--- config.mk ---
export PLATFORM = ihp-sg13g2
export DESIGN_NAME = corr_readout_seq
export DESIGN_NICKNAME = d
export VERILOG_FILES = /design/src/rtl/corr_readout_seq.sv
export SDC_FILE = /design/constraint.sdc
export NUM_CORES = 1
export LEC_CHECK = 0
export ABC_AREA = 1
export BUFFER_PORTS_ARGS = -buffer_cell sg13g2_buf_2
export CAP_MARGIN = 30
export CORE_MARGIN = 24
export CORE_UTILIZATION = 45
export DETAILED_ROUTE_END_ITERATION = 7
export GPL_ROUTABILITY_DRIVEN = 0
export GPL_TIMING_DRIVEN = 0
export PLACE_DENSITY = 0.89
export SYNTH_ARGS = -nofsm -noshare
export SYNTH_HDL_FRONTEND = slang
export SYNTH_SLANG_ARGS = --single-unit
--- constraint.sdc ---
create_clock -name clk -period 1.45 [get_ports clk]
set_input_delay 0.145 -clock clk [delete_from_list [all_inputs] [get_ports clk]]
set_output_delay 0.145 -clock clk [all_outputs]
set_load 0.01 [all_outputs]
--- src/rtl/corr_readout_seq.sv ---
// corr_readout_seq: host-facing readout sequencer for the multi-tau correlator
// result RAM banks. Decodes a host address into a per-bank read, waits out the
// RAM read latency, and holds the word under a valid/ready handshake. Illegal
// addresses return FILL with rd_err set.
// Optional feature macro: CORR_RDSEQ_BURST_EN streams a whole bank as a burst.
module corr_readout_seq #(
  parameter int          NUM_BANKS = 5,
  parameter int          DATA_W    = 32,
  parameter int          BASE_AW   = 5,
  parameter int          RAM_LAT   = 1,
  parameter logic [31:0] FILL      = 32'hAAAAAAAA,
  localparam int         AWM       = BASE_AW + NUM_BANKS - 1
) (
  input  logic                        clk,
  input  logic                        rst_n,
  input  logic                        rd_req,
  input  logic [15:0]                 rd_addr,
  output logic                        rd_busy,
  output logic                        rd_valid,
  input  logic                        rd_ready,
  output logic [DATA_W-1:0]           rd_data,
  output logic                        rd_err,
  output logic                        rd_last,
  input  logic                        burst_req,
  output logic [NUM_BANKS-1:0]        ram_en,
  output logic [AWM-1:0]              ram_addr,
  input  logic [NUM_BANKS*DATA_W-1:0] ram_data
);

  localparam int LCW = (RAM_LAT > 1) ? $clog2(RAM_LAT) : 1;
  localparam logic [DATA_W-1:0] FILL_W = DATA_W'(FILL);

  typedef enum logic [2:0] {
    IDLE  = 3'd0,
    ISSUE = 3'd1,
    WAIT  = 3'd2,
    OUT   = 3'd3
`ifdef CORR_RDSEQ_BURST_EN
    ,
    BNEXT = 3'd4
`endif
  } state_t;

  state_t              state_reg, state_next;
  logic [AWM-1:0]      addr_reg, addr_next;
  logic [3:0]          bank_reg, bank_next;
  logic [LCW-1:0]      lat_reg, lat_next;
  logic [DATA_W-1:0]   data_reg, data_next;
  logic                err_reg, err_next;

  // Address decode of the live host address (only meaningful in IDLE)
  int                  sel_int;
  logic                sel_ok;
  logic                off_ok;
  logic [3:0]          sel_idx;
  logic [DATA_W-1:0]   sel_data;

`ifdef CORR_RDSEQ_BURST_EN
  logic                burst_reg, burst_next;
  logic                last_reg, last_next;
  logic [31:0]         mask_full;
  logic                last_word;
`else
  logic                unused_burst_req;
  assign unused_burst_req = burst_req;
`endif

  // Decode bank select and check the offset fits inside the selected bank
  always_comb begin
    sel_int = int'(rd_addr[15:12]);
    sel_ok  = (sel_int >= 1) && (sel_int <= NUM_BANKS);
    off_ok  = ((32'(rd_addr[11:0]) >> (BASE_AW + sel_int - 1)) == 32'd0);
    sel_idx = 4'(sel_int - 1);
  end

  // Pick the data slice of the bank being read
  always_comb begin
    sel_data = '0;
    for (int i = 0; i < NUM_BANKS; i++) begin
      if (bank_reg == 4'(i)) sel_data = ram_data[i*DATA_W +: DATA_W];
    end
  end

`ifdef CORR_RDSEQ_BURST_EN
  // A burst ends when the offset reaches the top word of the bank
  always_comb begin
    mask_full = (32'd1 << (BASE_AW + int'(bank_reg))) - 32'd1;
    last_word = (addr_reg == mask_full[AWM-1:0]);
  end
`endif

  // Next-state and datapath update
  always_comb begin
    state_next = state_reg;
    addr_next  = addr_reg;
    bank_next  = bank_reg;
    lat_next   = lat_reg;
    data_next  = data_reg;
    err_next   = err_reg;
`ifdef CORR_RDSEQ_BURST_EN
    burst_next = burst_reg;
    last_next  = last_reg;
`endif
    case (state_reg)
      IDLE: begin
`ifdef CORR_RDSEQ_BURST_EN
        if (burst_req) begin
          if (sel_ok) begin
            burst_next = 1'b1;
            bank_next  = sel_idx;
            addr_next  = '0;
            state_next = ISSUE;
          end else begin
            burst_next = 1'b0;
            data_next  = FILL_W;
            err_next   = 1'b1;
            last_next  = 1'b1;
            state_next = OUT;
          end
        end else
`endif
        if (rd_req) begin
`ifdef CORR_RDSEQ_BURST_EN
          burst_next = 1'b0;
          last_next  = 1'b1;
`endif
          if (sel_ok && off_ok) begin
            bank_next  = sel_idx;
            addr_next  = rd_addr[AWM-1:0];
            state_next = ISSUE;
          end else begin
            data_next  = FILL_W;
            err_next   = 1'b1;
            state_next = OUT;
          end
        end
      end
      ISSUE: begin
        lat_next   = '0;
        state_next = WAIT;
      end
      WAIT: begin
        if (lat_reg == LCW'(RAM_LAT - 1)) begin
          data_next  = sel_data;
          err_next   = 1'b0;
`ifdef CORR_RDSEQ_BURST_EN
          last_next  = !burst_reg || last_word;
`endif
          state_next = OUT;
        end else begin
          lat_next = lat_reg + LCW'(1);
        end
      end
      OUT: begin
        if (rd_ready) begin
`ifdef CORR_RDSEQ_BURST_EN
          if (burst_reg && !last_reg) state_next = BNEXT;
          else                        state_next = IDLE;
`else
          state_next = IDLE;
`endif
        end
      end
`ifdef CORR_RDSEQ_BURST_EN
      BNEXT: begin
        addr_next  = addr_reg + AWM'(1);
        state_next = ISSUE;
      end
`endif
      default: state_next = IDLE;
    endcase
  end

  // State and datapath registers with synchronous active-low reset
  always_ff @(posedge clk) begin
    if (!rst_n) begin
      state_reg <= IDLE;
      addr_reg  <= '0;
      bank_reg  <= '0;
      lat_reg   <= '0;
      data_reg  <= '0;
      err_reg   <= 1'b0;
`ifdef CORR_RDSEQ_BURST_EN
      burst_reg <= 1'b0;
      last_reg  <= 1'b0;
`endif
    end else begin
      state_reg <= state_next;
      addr_reg  <= addr_next;
      bank_reg  <= bank_next;
      lat_reg   <= lat_next;
      data_reg  <= data_next;
      err_reg   <= err_next;
`ifdef CORR_RDSEQ_BURST_EN
      burst_reg <= burst_next;
      last_reg  <= last_next;
`endif
    end
  end

  // One-hot bank enable, only during the single ISSUE cycle
  for (genvar gi = 0; gi < NUM_BANKS; gi++) begin : g_en
    assign ram_en[gi] = (state_reg == ISSUE) && (bank_reg == 4'(gi));
  end

  assign rd_busy  = (state_reg != IDLE);
  assign rd_valid = (state_reg == OUT);
  assign rd_data  = data_reg;
  assign rd_err   = err_reg;
  assign ram_addr = addr_reg;
`ifdef CORR_RDSEQ_BURST_EN
  assign rd_last  = rd_valid && last_reg;
`else
  assign rd_last  = rd_valid;
`endif

endmodule

==> results.yml, run 1 <==
status:
  status: "complete, no violations"
sta:
  skew_ns: 0.00547
  setup_viol: 0
  max_freq_ghz: 0.707
  drv_fanout: 0
  tightest_slew_ns: 0.220
  hold_viol: 0
  drv_slew: 0
  period_needed_ns: 1.41
  finalCritPeriodShare: 0.975
  relSlewSlack: 0.912
worst_hold_path:
  holdCritPathClass: "in2reg"
  holdPathEnd: "state_reg[1]$_SDFFE_PN0P_"
  min_path_cells: 3
  hold_start: "rd_ready"
global_route:
  grt_max_degree: 9
  grt_pass1_vias: 4476
  grt_util_all_layers: 0.105
  antenna_found_initial: 0
  grt_overflow: 0
  grt_pass1_wl_um: 32700
final_layout:
  fin_cells: 858
  layout_commonest_cell: "buf_2"
  nets: 1041
  fill_cells: 787
  final_cell_mix: "buf_2, nor2b_1, nand2_1"
  largest_reg_flops: 32
  final_util: 0.669
  area_growth_syn_to_layout_pct: 44.3
  drive_gt1_frac: 0.359
  multi_input_area_um2: 3540
  diodes: 0
  ff_latch_area_um2: 2350
setup_path:
  required_ns: 1.31
  ff2ff_path_depth: 10
  worst-setup-path-type: "reg2out"
  crit_top_cell: "buf_2"
  worst-endpoint-arrival_ns: 1.27
  crit_path_max_incr_delay_ns: 0.21
  cp-end-kind: "output port"
  r2r-start: "bank_reg[2]$_SDFFE_PN0P_"
  critPathTopFamily: "buffers and inverters"
  slowest_stage: "dfrbpq_1"
  path_buf_inv: 4
  cp_cell_sequence: "nor2_2 -> nand3_1 -> buf_2 -> buf_1 -> buf_4 -> nor3_1 -> buf_2"
  start_kind: "flop"
  r2r_slack_ns: 0.07
  r2r_end: "rd_data[30]$_SDFFE_PN0P_"
  path_max_fanout: 8
drt:
  ant_nets: 0
  totalWireLength_um: 22900
  viasPerCell: 5.34
  wl_per_cell_um: 26.7
  drtIter0Drc: 265
  vias: 4581
  dr.pass1.iters: 5
  drc: 0
clock_tree:
  cts_tree: "built"
  cts_max_path_buffers: 2
  clock_sinks: 48
  clkTransAtPathRegs_ns: 0.05
  clk_latency_ns: 0.23
  clock-root-buffer: "buf_4"
  numCtsBuffers: 9
  h-tree-depth: 3
power:
  powerDensity_nw_per_um2: 332
  ir_worst_vdd_v: 0.0107
  p_leak_nw: 338
floorplanning:
  start_util: 0.463
  die_area_um2: 28300
  die_h_um: 168
  nWellTaps: 0
  fp-row-count: 31
  coreArea_um2: 14100
  die_x_um: 168
  top_level_ports: 231
logic_synthesis:
  syn-cell-area_um2: 6520
  syn_inst: 535
  ys_ff_latch: 48
  syn_area_per_cell_um2: 12.2
  ys_types: 21
  yosysWarnings: 1
  ys_seq_area_frac: 0.361
placed_design:
  place_hpwl_um: 20000
  port_buffers: 229
  dp_cells: 841
run:
  max-cap-violations: 0
[cells in the mapped netlist]
| cell type | instances | area [µm²] |
|---|---|---|
| nand4_1 | 12 | 131 |
| xnor2_1 | 1 | 14.5 |
| nor2_1 | 16 | 116 |
| nor3_1 | 36 | 327 |
| nand2b_1 | 2 | 18.1 |
| nor2b_1 | 115 | 1040 |
| tiehi | 1 | 7.26 |
| nand2_2 | 12 | 131 |
| dfrbpq_1 | 48 | 2350 |
| buf_4 | 2 | 29.0 |
| nor2_2 | 22 | 240 |
| buf_2 | 9 | 81.6 |
| o21ai_1 | 14 | 127 |
| nor2b_2 | 1 | 12.7 |
| inv_1 | 54 | 294 |
| nand3_1 | 7 | 63.5 |
| xor2_1 | 1 | 14.5 |
| buf_8 | 4 | 94.3 |
| nand2_1 | 89 | 646 |
| a21oi_1 | 71 | 644 |
| buf_1 | 18 | 131 |
[worst register-to-register path, stage delays in order (launching register included)]
cell and delay (ns):
dfrbpq_1 0.21, nor2_2 0.12, buf_1 0.10, nand3_1 0.11
inv_1 0.10, buf_2 0.12, buf_1 0.19, a21oi_1 0.10
nand2_1 0.06, nand2_1 0.05, a21oi_1 0.09
[report_power, final]
group,switching [mW],internal [mW],total (mW)
sequential,0.0312,1.90,1.93
combinational,0.316,0.361,0.677
clock,0.286,0.228,0.514
[per-layer routing]
layer | global-route usage | wire length, µm | vias to the layer above
Metal5 | 0 | 23 | -
Metal4 | 0.00427 | 1240 | 5
Metal3 | 0.158 | 9700 | 196
Metal2 | 0.269 | 11900 | 2059
Metal1 | - | - | 2321
[logic make-up (layout without fill, tap and decap cells)]
logic type | count (synthesis) | in the layout | synth area share
AND/OR/NAND/NOR | 312 | 312 | 0.419
buffers and inverters | 87 | 363 | 0.0966
AO/OA/AOI/OAI | 85 | 85 | 0.118
flip-flops | 48 | 48 | 0.361
XOR/XNOR | 2 | 2 | 0.00446
other | 1 | 48 | 0.00111
[per-stage QoR]
stage / setup TNS [ns] / setup slack, ns / hold slack [ns] / cell area, µm² / power [mW]
6_report: 0 / 0.0360 / 0.133 / 9400 / 3.13
5_1_grt: -0.0697 / -0.0282 / 0.113 / 9400 / 3.26
4_1_cts: -0.00593 / -0.00593 / 0.118 / 9300 / 3.13
3_5_place_dp: -0.590 / -0.0941 / 0.280 / 9150 / 2.62
3_3_place_gp: 0 / 0.272 / 0.274 / 8930 / 2.58
2_1_floorplan: 0 / 0.405 / 0.274 / 6860 / 2.28
[cell type report]
type / count / area share
Clock buffer: 9 / 0.0139
Inverter: 54 / 0.0317
Tie cell: 48 / 0.0371
Sequential cell: 48 / 0.250
Timing Repair Buffer: 267 / 0.255
Multi-Input combinational cell: 399 / 0.377
Buffer: 33 / 0.0359
[how the worst max path moves through the flow]
stage | from | to | slack (ns) | cells after the start
global route | bank_reg[3]$_SDFFE_PN0P_ | ram_en[3] | -0.03 | 7
global placement | bank_reg[0]$_SDFFE_PN0P_ | rd_data[21]$_SDFFE_PN0P_ | 0.27 | 8
CTS | bank_reg[1]$_SDFFE_PN0P_ | ram_en[2] | -0.006 | 7
finish | bank_reg[2]$_SDFFE_PN0P_ | ram_en[3] | 0.04 | 7
floorplan | state_reg[1]$_SDFFE_PN0P_ | ram_addr[0]$_SDFFE_PN0P_ | 0.40 | 10
detailed placement | state_reg[0]$_SDFFE_PN0P_ | rd_data[22]$_SDFFE_PN0P_ | -0.09 | 9
[timing repair]
| action | 4_1_cts | 5_1_grt |
|---|---|---|
| gates resized for setup | 7 | 16 |
| endpoints found under the setup margin | 12 | 39 |
| pin swaps | 0 | 3 |
| setup buffers | 0 | 8 |
| hold buffers | 0 | 0 |
Note: power is estimated with default switching activity, not from simulation.
==> inputs of run 2 (changes only) <==
Settings changed: CORE_UTILIZATION 45 to 47, PLACE_DENSITY 0.89 to 0.92, SKIP_CTS_REPAIR_TIMING set to 1.
==> results.yml, run 2 (synthesis results as in run 1) <==
power:
  switching_share: 0.208
  p_total_mw: 3.15
  powerDensity_nw_per_um2: 335
  p_switching_mw: 0.654
  p_leak_nw: 303
  p_seq_frac: 0.615
  ir_worst_vdd_v: 0.0101
  p_comb_frac: 0.217
  clockPowerShare: 0.168
  internal-power_mw: 2.49
worst_hold_path:
  holdPathEnd: "state_reg[0]$_SDFFE_PN0P_"
  hold_start: "rd_ready"
  holdCritPathClass: "in2reg"
  min_path_cells: 3
global_route:
  grt_max_degree: 9
  grt_pass1_wl_um: 33400
  grt_overflow: 0
  grt_pass1_vias: 4477
  antenna_found_initial: 0
  grt_util_all_layers: 0.108
floorplanning:
  coreArea_um2: 13300
  die_area_um2: 27500
  die_x_um: 166
  nWellTaps: 0
  die_h_um: 166
  start_util: 0.489
  fp-row-count: 30
  top_level_ports: 231
sta:
  drv_fanout: 0
  drv_slew: 0
  hold_viol: 0
  setup_viol: 0
  hold_slack_ns: 0.137
  finalCritPeriodShare: 0.951
  skew_ns: 0.00623
  relSlewSlack: 0.910
  max_freq_ghz: 0.725
  tightest_slew_ns: 0.227
  period_needed_ns: 1.38
  rsz0062_at_grt: "true"
setup_path:
  slowest_stage: "dfrbpq_1"
  r2r_slack_ns: 0.07
  start_kind: "flop"
  crit_path_max_incr_delay_ns: 0.19
  worst-setup-path-type: "reg2reg"
  cp-end-kind: "flop"
  path_max_fanout: 8
  cp_cell_sequence: "buf_8 -> nor2_2 -> nand2_1 -> nor2_2 -> nor2b_2 -> nand2_2 -> nand2_2 -> buf_4 -> buf_1 -> a21oi_1"
  worst-endpoint-arrival_ns: 1.48
  r2r-start: "state_reg[1]$_SDFFE_PN0P_"
  ff2ff_path_depth: 10
  r2r_end: "rd_data[3]$_SDFFE_PN0P_"
  required_ns: 1.56
clock_tree:
  h-tree-depth: 3
  cts_tree: "built"
  clk_latency_ns: 0.23
  cts_max_path_buffers: 2
  clkTransAtPathRegs_ns: 0.05
  clock-root-buffer: "buf_4"
  clock_sinks: 48
  numCtsBuffers: 9
placed_design:
  port_buffers: 229
  dp_cells: 841
  place_hpwl_um: 20100
run:
  max-cap-violations: 0
final_layout:
  diodes: 0
  final_cell_mix: "buf_2, nor2b_1, nand2_1"
  nets: 1039
  fin_cells: 856
  fill_cells: 693
  area_growth_syn_to_layout_pct: 44.0
  final_util: 0.704
  drive_gt1_frac: 0.357
  layout_commonest_cell: "buf_2"
  largest_reg_flops: 32
drt:
  wl_per_cell_um: 26.9
  ant_nets: 0
  totalWireLength_um: 23000
  viasPerCell: 5.32
  dr.pass1.iters: 4
  vias: 4552
  drc: 0
  drtIter0Drc: 281
status:
  status: "complete, no violations"
-- run 2: layer usage --
| metal | wire length [µm] | global-route usage | vias to the layer above |
|---|---|---|---|
| Metal5 | 0 | 0 | - |
| Metal4 | 1220 | 0.00462 | 0 |
| Metal1 | - | - | 2320 |
| Metal2 | 12000 | 0.279 | 2074 |
| Metal3 | 9810 | 0.163 | 158 |
-- run 2: layout make-up --
cell class                      instances  area (µm²)  area share
Multi-Input combinational cell        399        3540       0.377
Clock buffer                            9         131      0.0139
Inverter                               54         296      0.0315
Tie cell                               48         348      0.0371
Buffer                                 32         330      0.0352
Timing Repair Buffer                  266        2380       0.254
Sequential cell                        48        2350       0.251
-- run 2: how the worst max path moves through the flow --
| stage | startpoint | end | slack, ns | depth (start not counted) |
|---|---|---|---|---|
| floorplan | state_reg[1]$_SDFFE_PN0P_ | ram_addr[0]$_SDFFE_PN0P_ | 0.40 | 10 |
| global placement | bank_reg[0]$_SDFFE_PN0P_ | rd_data[21]$_SDFFE_PN0P_ | 0.23 | 8 |
| detailed placement | state_reg[0]$_SDFFE_PN0P_ | rd_data[28]$_SDFFE_PN0P_ | -0.16 | 9 |
| CTS | state_reg[0]$_SDFFE_PN0P_ | rd_data[28]$_SDFFE_PN0P_ | -0.20 | 9 |
| global route | state_reg[1]$_SDFFE_PN0P_ | rd_data[21]$_SDFFE_PN0P_ | -0.02 | 10 |
| finish | state_reg[1]$_SDFFE_PN0P_ | rd_data[3]$_SDFFE_PN0P_ | 0.07 | 10 |
-- run 2: stage by stage --
step | worst slack (ns) | setup TNS (ns) | instance area (µm²)
floorplan | 0.405 | 0 | 6860
global placement | 0.235 | 0 | 8930
detailed placement | -0.163 | -0.930 | 9150
CTS | -0.200 | -1.28 | 9280
global route | -0.0243 | -0.120 | 9380
finish | 0.0712 | 0 | 9380
-- run 2: power groups by stage --
stage	Sequential (mW)	Clock, mW	Combinational (mW)
CTS	1.93	0.532	0.666
global route	1.94	0.580	0.744
detailed placement	1.96	0	0.663
finish	1.94	0.528	0.682
global placement	1.95	0	0.625
floorplan	1.97	0	0.313
-- run 2: critical path: cells and delay by family, from the launching register on --
kind	cells	cell delay, ns
flops	1	0.19
compound gates	1	0.11
buf+inv	3	0.38
simple gates	6	0.58
==> inputs of run 3 (changes only) <==
Settings changed: CORE_UTILIZATION 47 to 51, CTS_CLUSTER_DIAMETER set to 150, PLACE_DENSITY 0.92 to 0.95.
Clock period 1.45 ns to 1.7 ns, I/O delays scaled along.
==> results.yml, run 3 (synthesis results as in run 1) <==
clock_tree:
  clk_latency_ns: 0.23
  clock-root-buffer: "buf_4"
  clkTransAtPathRegs_ns: 0.05
  numCtsBuffers: 9
  cts_tree: "built"
  cts_max_path_buffers: 2
  clock_sinks: 48
  h-tree-depth: 3
placed_design:
  place_hpwl_um: 19900
  port_buffers: 229
  dp_cells: 841
  postPlaceCellArea_um2: 9150
drt:
  wl_per_cell_um: 26.4
  highest_layer: "Metal5"
  dr.pass1.iters: 4
  drtIter0Drc: 351
  vias: 4572
  totalWireLength_um: 22400
  drc: 0
  viasPerCell: 5.38
  wl_metal3_um: 9210
  wl_metal2_um: 11900
  wl_metal4_um: 1300
  ant_nets: 0
floorplanning:
  die_x_um: 161
  fp-row-count: 29
  top_level_ports: 231
  nWellTaps: 0
  die_area_um2: 25900
  die_h_um: 161
  start_util: 0.527
  coreArea_um2: 12400
setup_path:
  path_max_fanout: 8
  slowest_stage: "dfrbpq_1"
  cp_cell_sequence: "inv_1 -> nand2_1 -> inv_1 -> buf_4 -> buf_1 -> buf_2 -> buf_2 -> nand2_1 -> a21oi_1"
  worst-endpoint-arrival_ns: 1.64
  start_kind: "flop"
  crit_path_max_incr_delay_ns: 0.21
  cp-end-kind: "flop"
  required_ns: 1.80
  worst-setup-path-type: "reg2reg"
run:
  max-cap-violations: 0
power:
  p_leak_nw: 248
  powerDensity_nw_per_um2: 288
  ir_worst_vdd_v: 0.0118
sta:
  drv_fanout: 0
  relSlewSlack: 0.899
  finalCritPeriodShare: 0.904
  setup_viol: 0
  final.setup.tns_ns: 0
  skew_ns: 0.00604
  hold_viol: 0
  hold_slack_ns: 0.163
  period_needed_ns: 1.54
  tightest_slew_ns: 0.254
  max_freq_ghz: 0.651
  rsz0062_at_grt: "false"
  drv_slew: 0
final_layout:
  area_growth_syn_to_layout_pct: 42.5
  largest_reg_flops: 32
  drive_gt1_frac: 0.340
  layout_commonest_cell: "buf_2"
  final_cell_mix: "buf_2, nor2b_1, nand2_1"
  ff_latch_area_um2: 2350
  nets: 1033
  fill_cells: 615
  multi_input_area_um2: 3530
  diodes: 0
  design_area_um2: 9280
  final_util: 0.751
  fin_cells: 850
status:
  status: "complete, no violations"
global_route:
  antenna_found_initial: 0
  grt_util_all_layers: 0.114
  grt_pass1_wl_um: 32600
  grt_pass1_vias: 4428
  grt_max_degree: 9
  grt_overflow: 0
worst_hold_path:
  holdCritPathClass: "in2reg"
==> run 3: cell types whose count changed in the layout (fill, tap and decap cells not counted) <==
cell     before  now
buf_2       248  239
nand2_2      16   12
inv_2         1    0
nand2_1      85   89
buf_1        41   47
inv_1        53   54
buf_4        14   11
==> run 3: layer usage <==
metal | track usage | vias up
Metal1 | - | 2308
Metal2 | 0.299 | 2053
Metal3 | 0.166 | 207
Metal4 | 0.00730 | 4
Metal5 | 0 | -
==> run 3: per-stage QoR <==
step	total power [mW]	setup slack, ns
5_1_grt	2.77	0.0341
6_report	2.67	0.163
3_5_place_dp	2.24	0.113
3_3_place_gp	2.20	0.494
2_1_floorplan	1.95	0.655
4_1_cts	2.67	0.0908
==> run 3: power by group <==
group	switching [mW]	total, mW	internal [mW]
registers	0.0297	1.65	1.62
clock network	0.252	0.447	0.195
logic	0.268	0.570	0.302
==> run 3: cell type report <==
| type | count | share of cell area |
|---|---|---|
| Buffer | 33 | 0.0362 |
| Clock buffer | 9 | 0.0141 |
| Inverter | 54 | 0.0317 |
| Multi-Input combinational cell | 399 | 0.380 |
| Sequential cell | 48 | 0.253 |
| Tie cell | 48 | 0.0375 |
| Timing Repair Buffer | 259 | 0.247 |
==> run 3: worst paths after layout <==
check | from | endpoint | slack, ns | depth (start not counted)
hold / removal | rd_ready | state_reg[1]$_SDFFE_PN0P_ | 0.16 | 3
setup / recovery | state_reg[0]$_SDFFE_PN0P_ | rd_data[26]$_SDFFE_PN0P_ | 0.16 | 9
setup reg to reg | state_reg[0]$_SDFFE_PN0P_ | rd_data[26]$_SDFFE_PN0P_ | 0.16 | 9
hold reg to reg | rd_data[15]$_SDFFE_PN0P_ | rd_data[15]$_SDFFE_PN0P_ | 0.29 | 2
==> run 3: critical path: cells and delay by family, from the launching register on <==
family / cells / cell delay [ns]
AOI/OAI and AO/OA: 1 / 0.08
buffers and inverters: 6 / 0.90
DFF: 1 / 0.21
and+or+nand+nor: 2 / 0.21
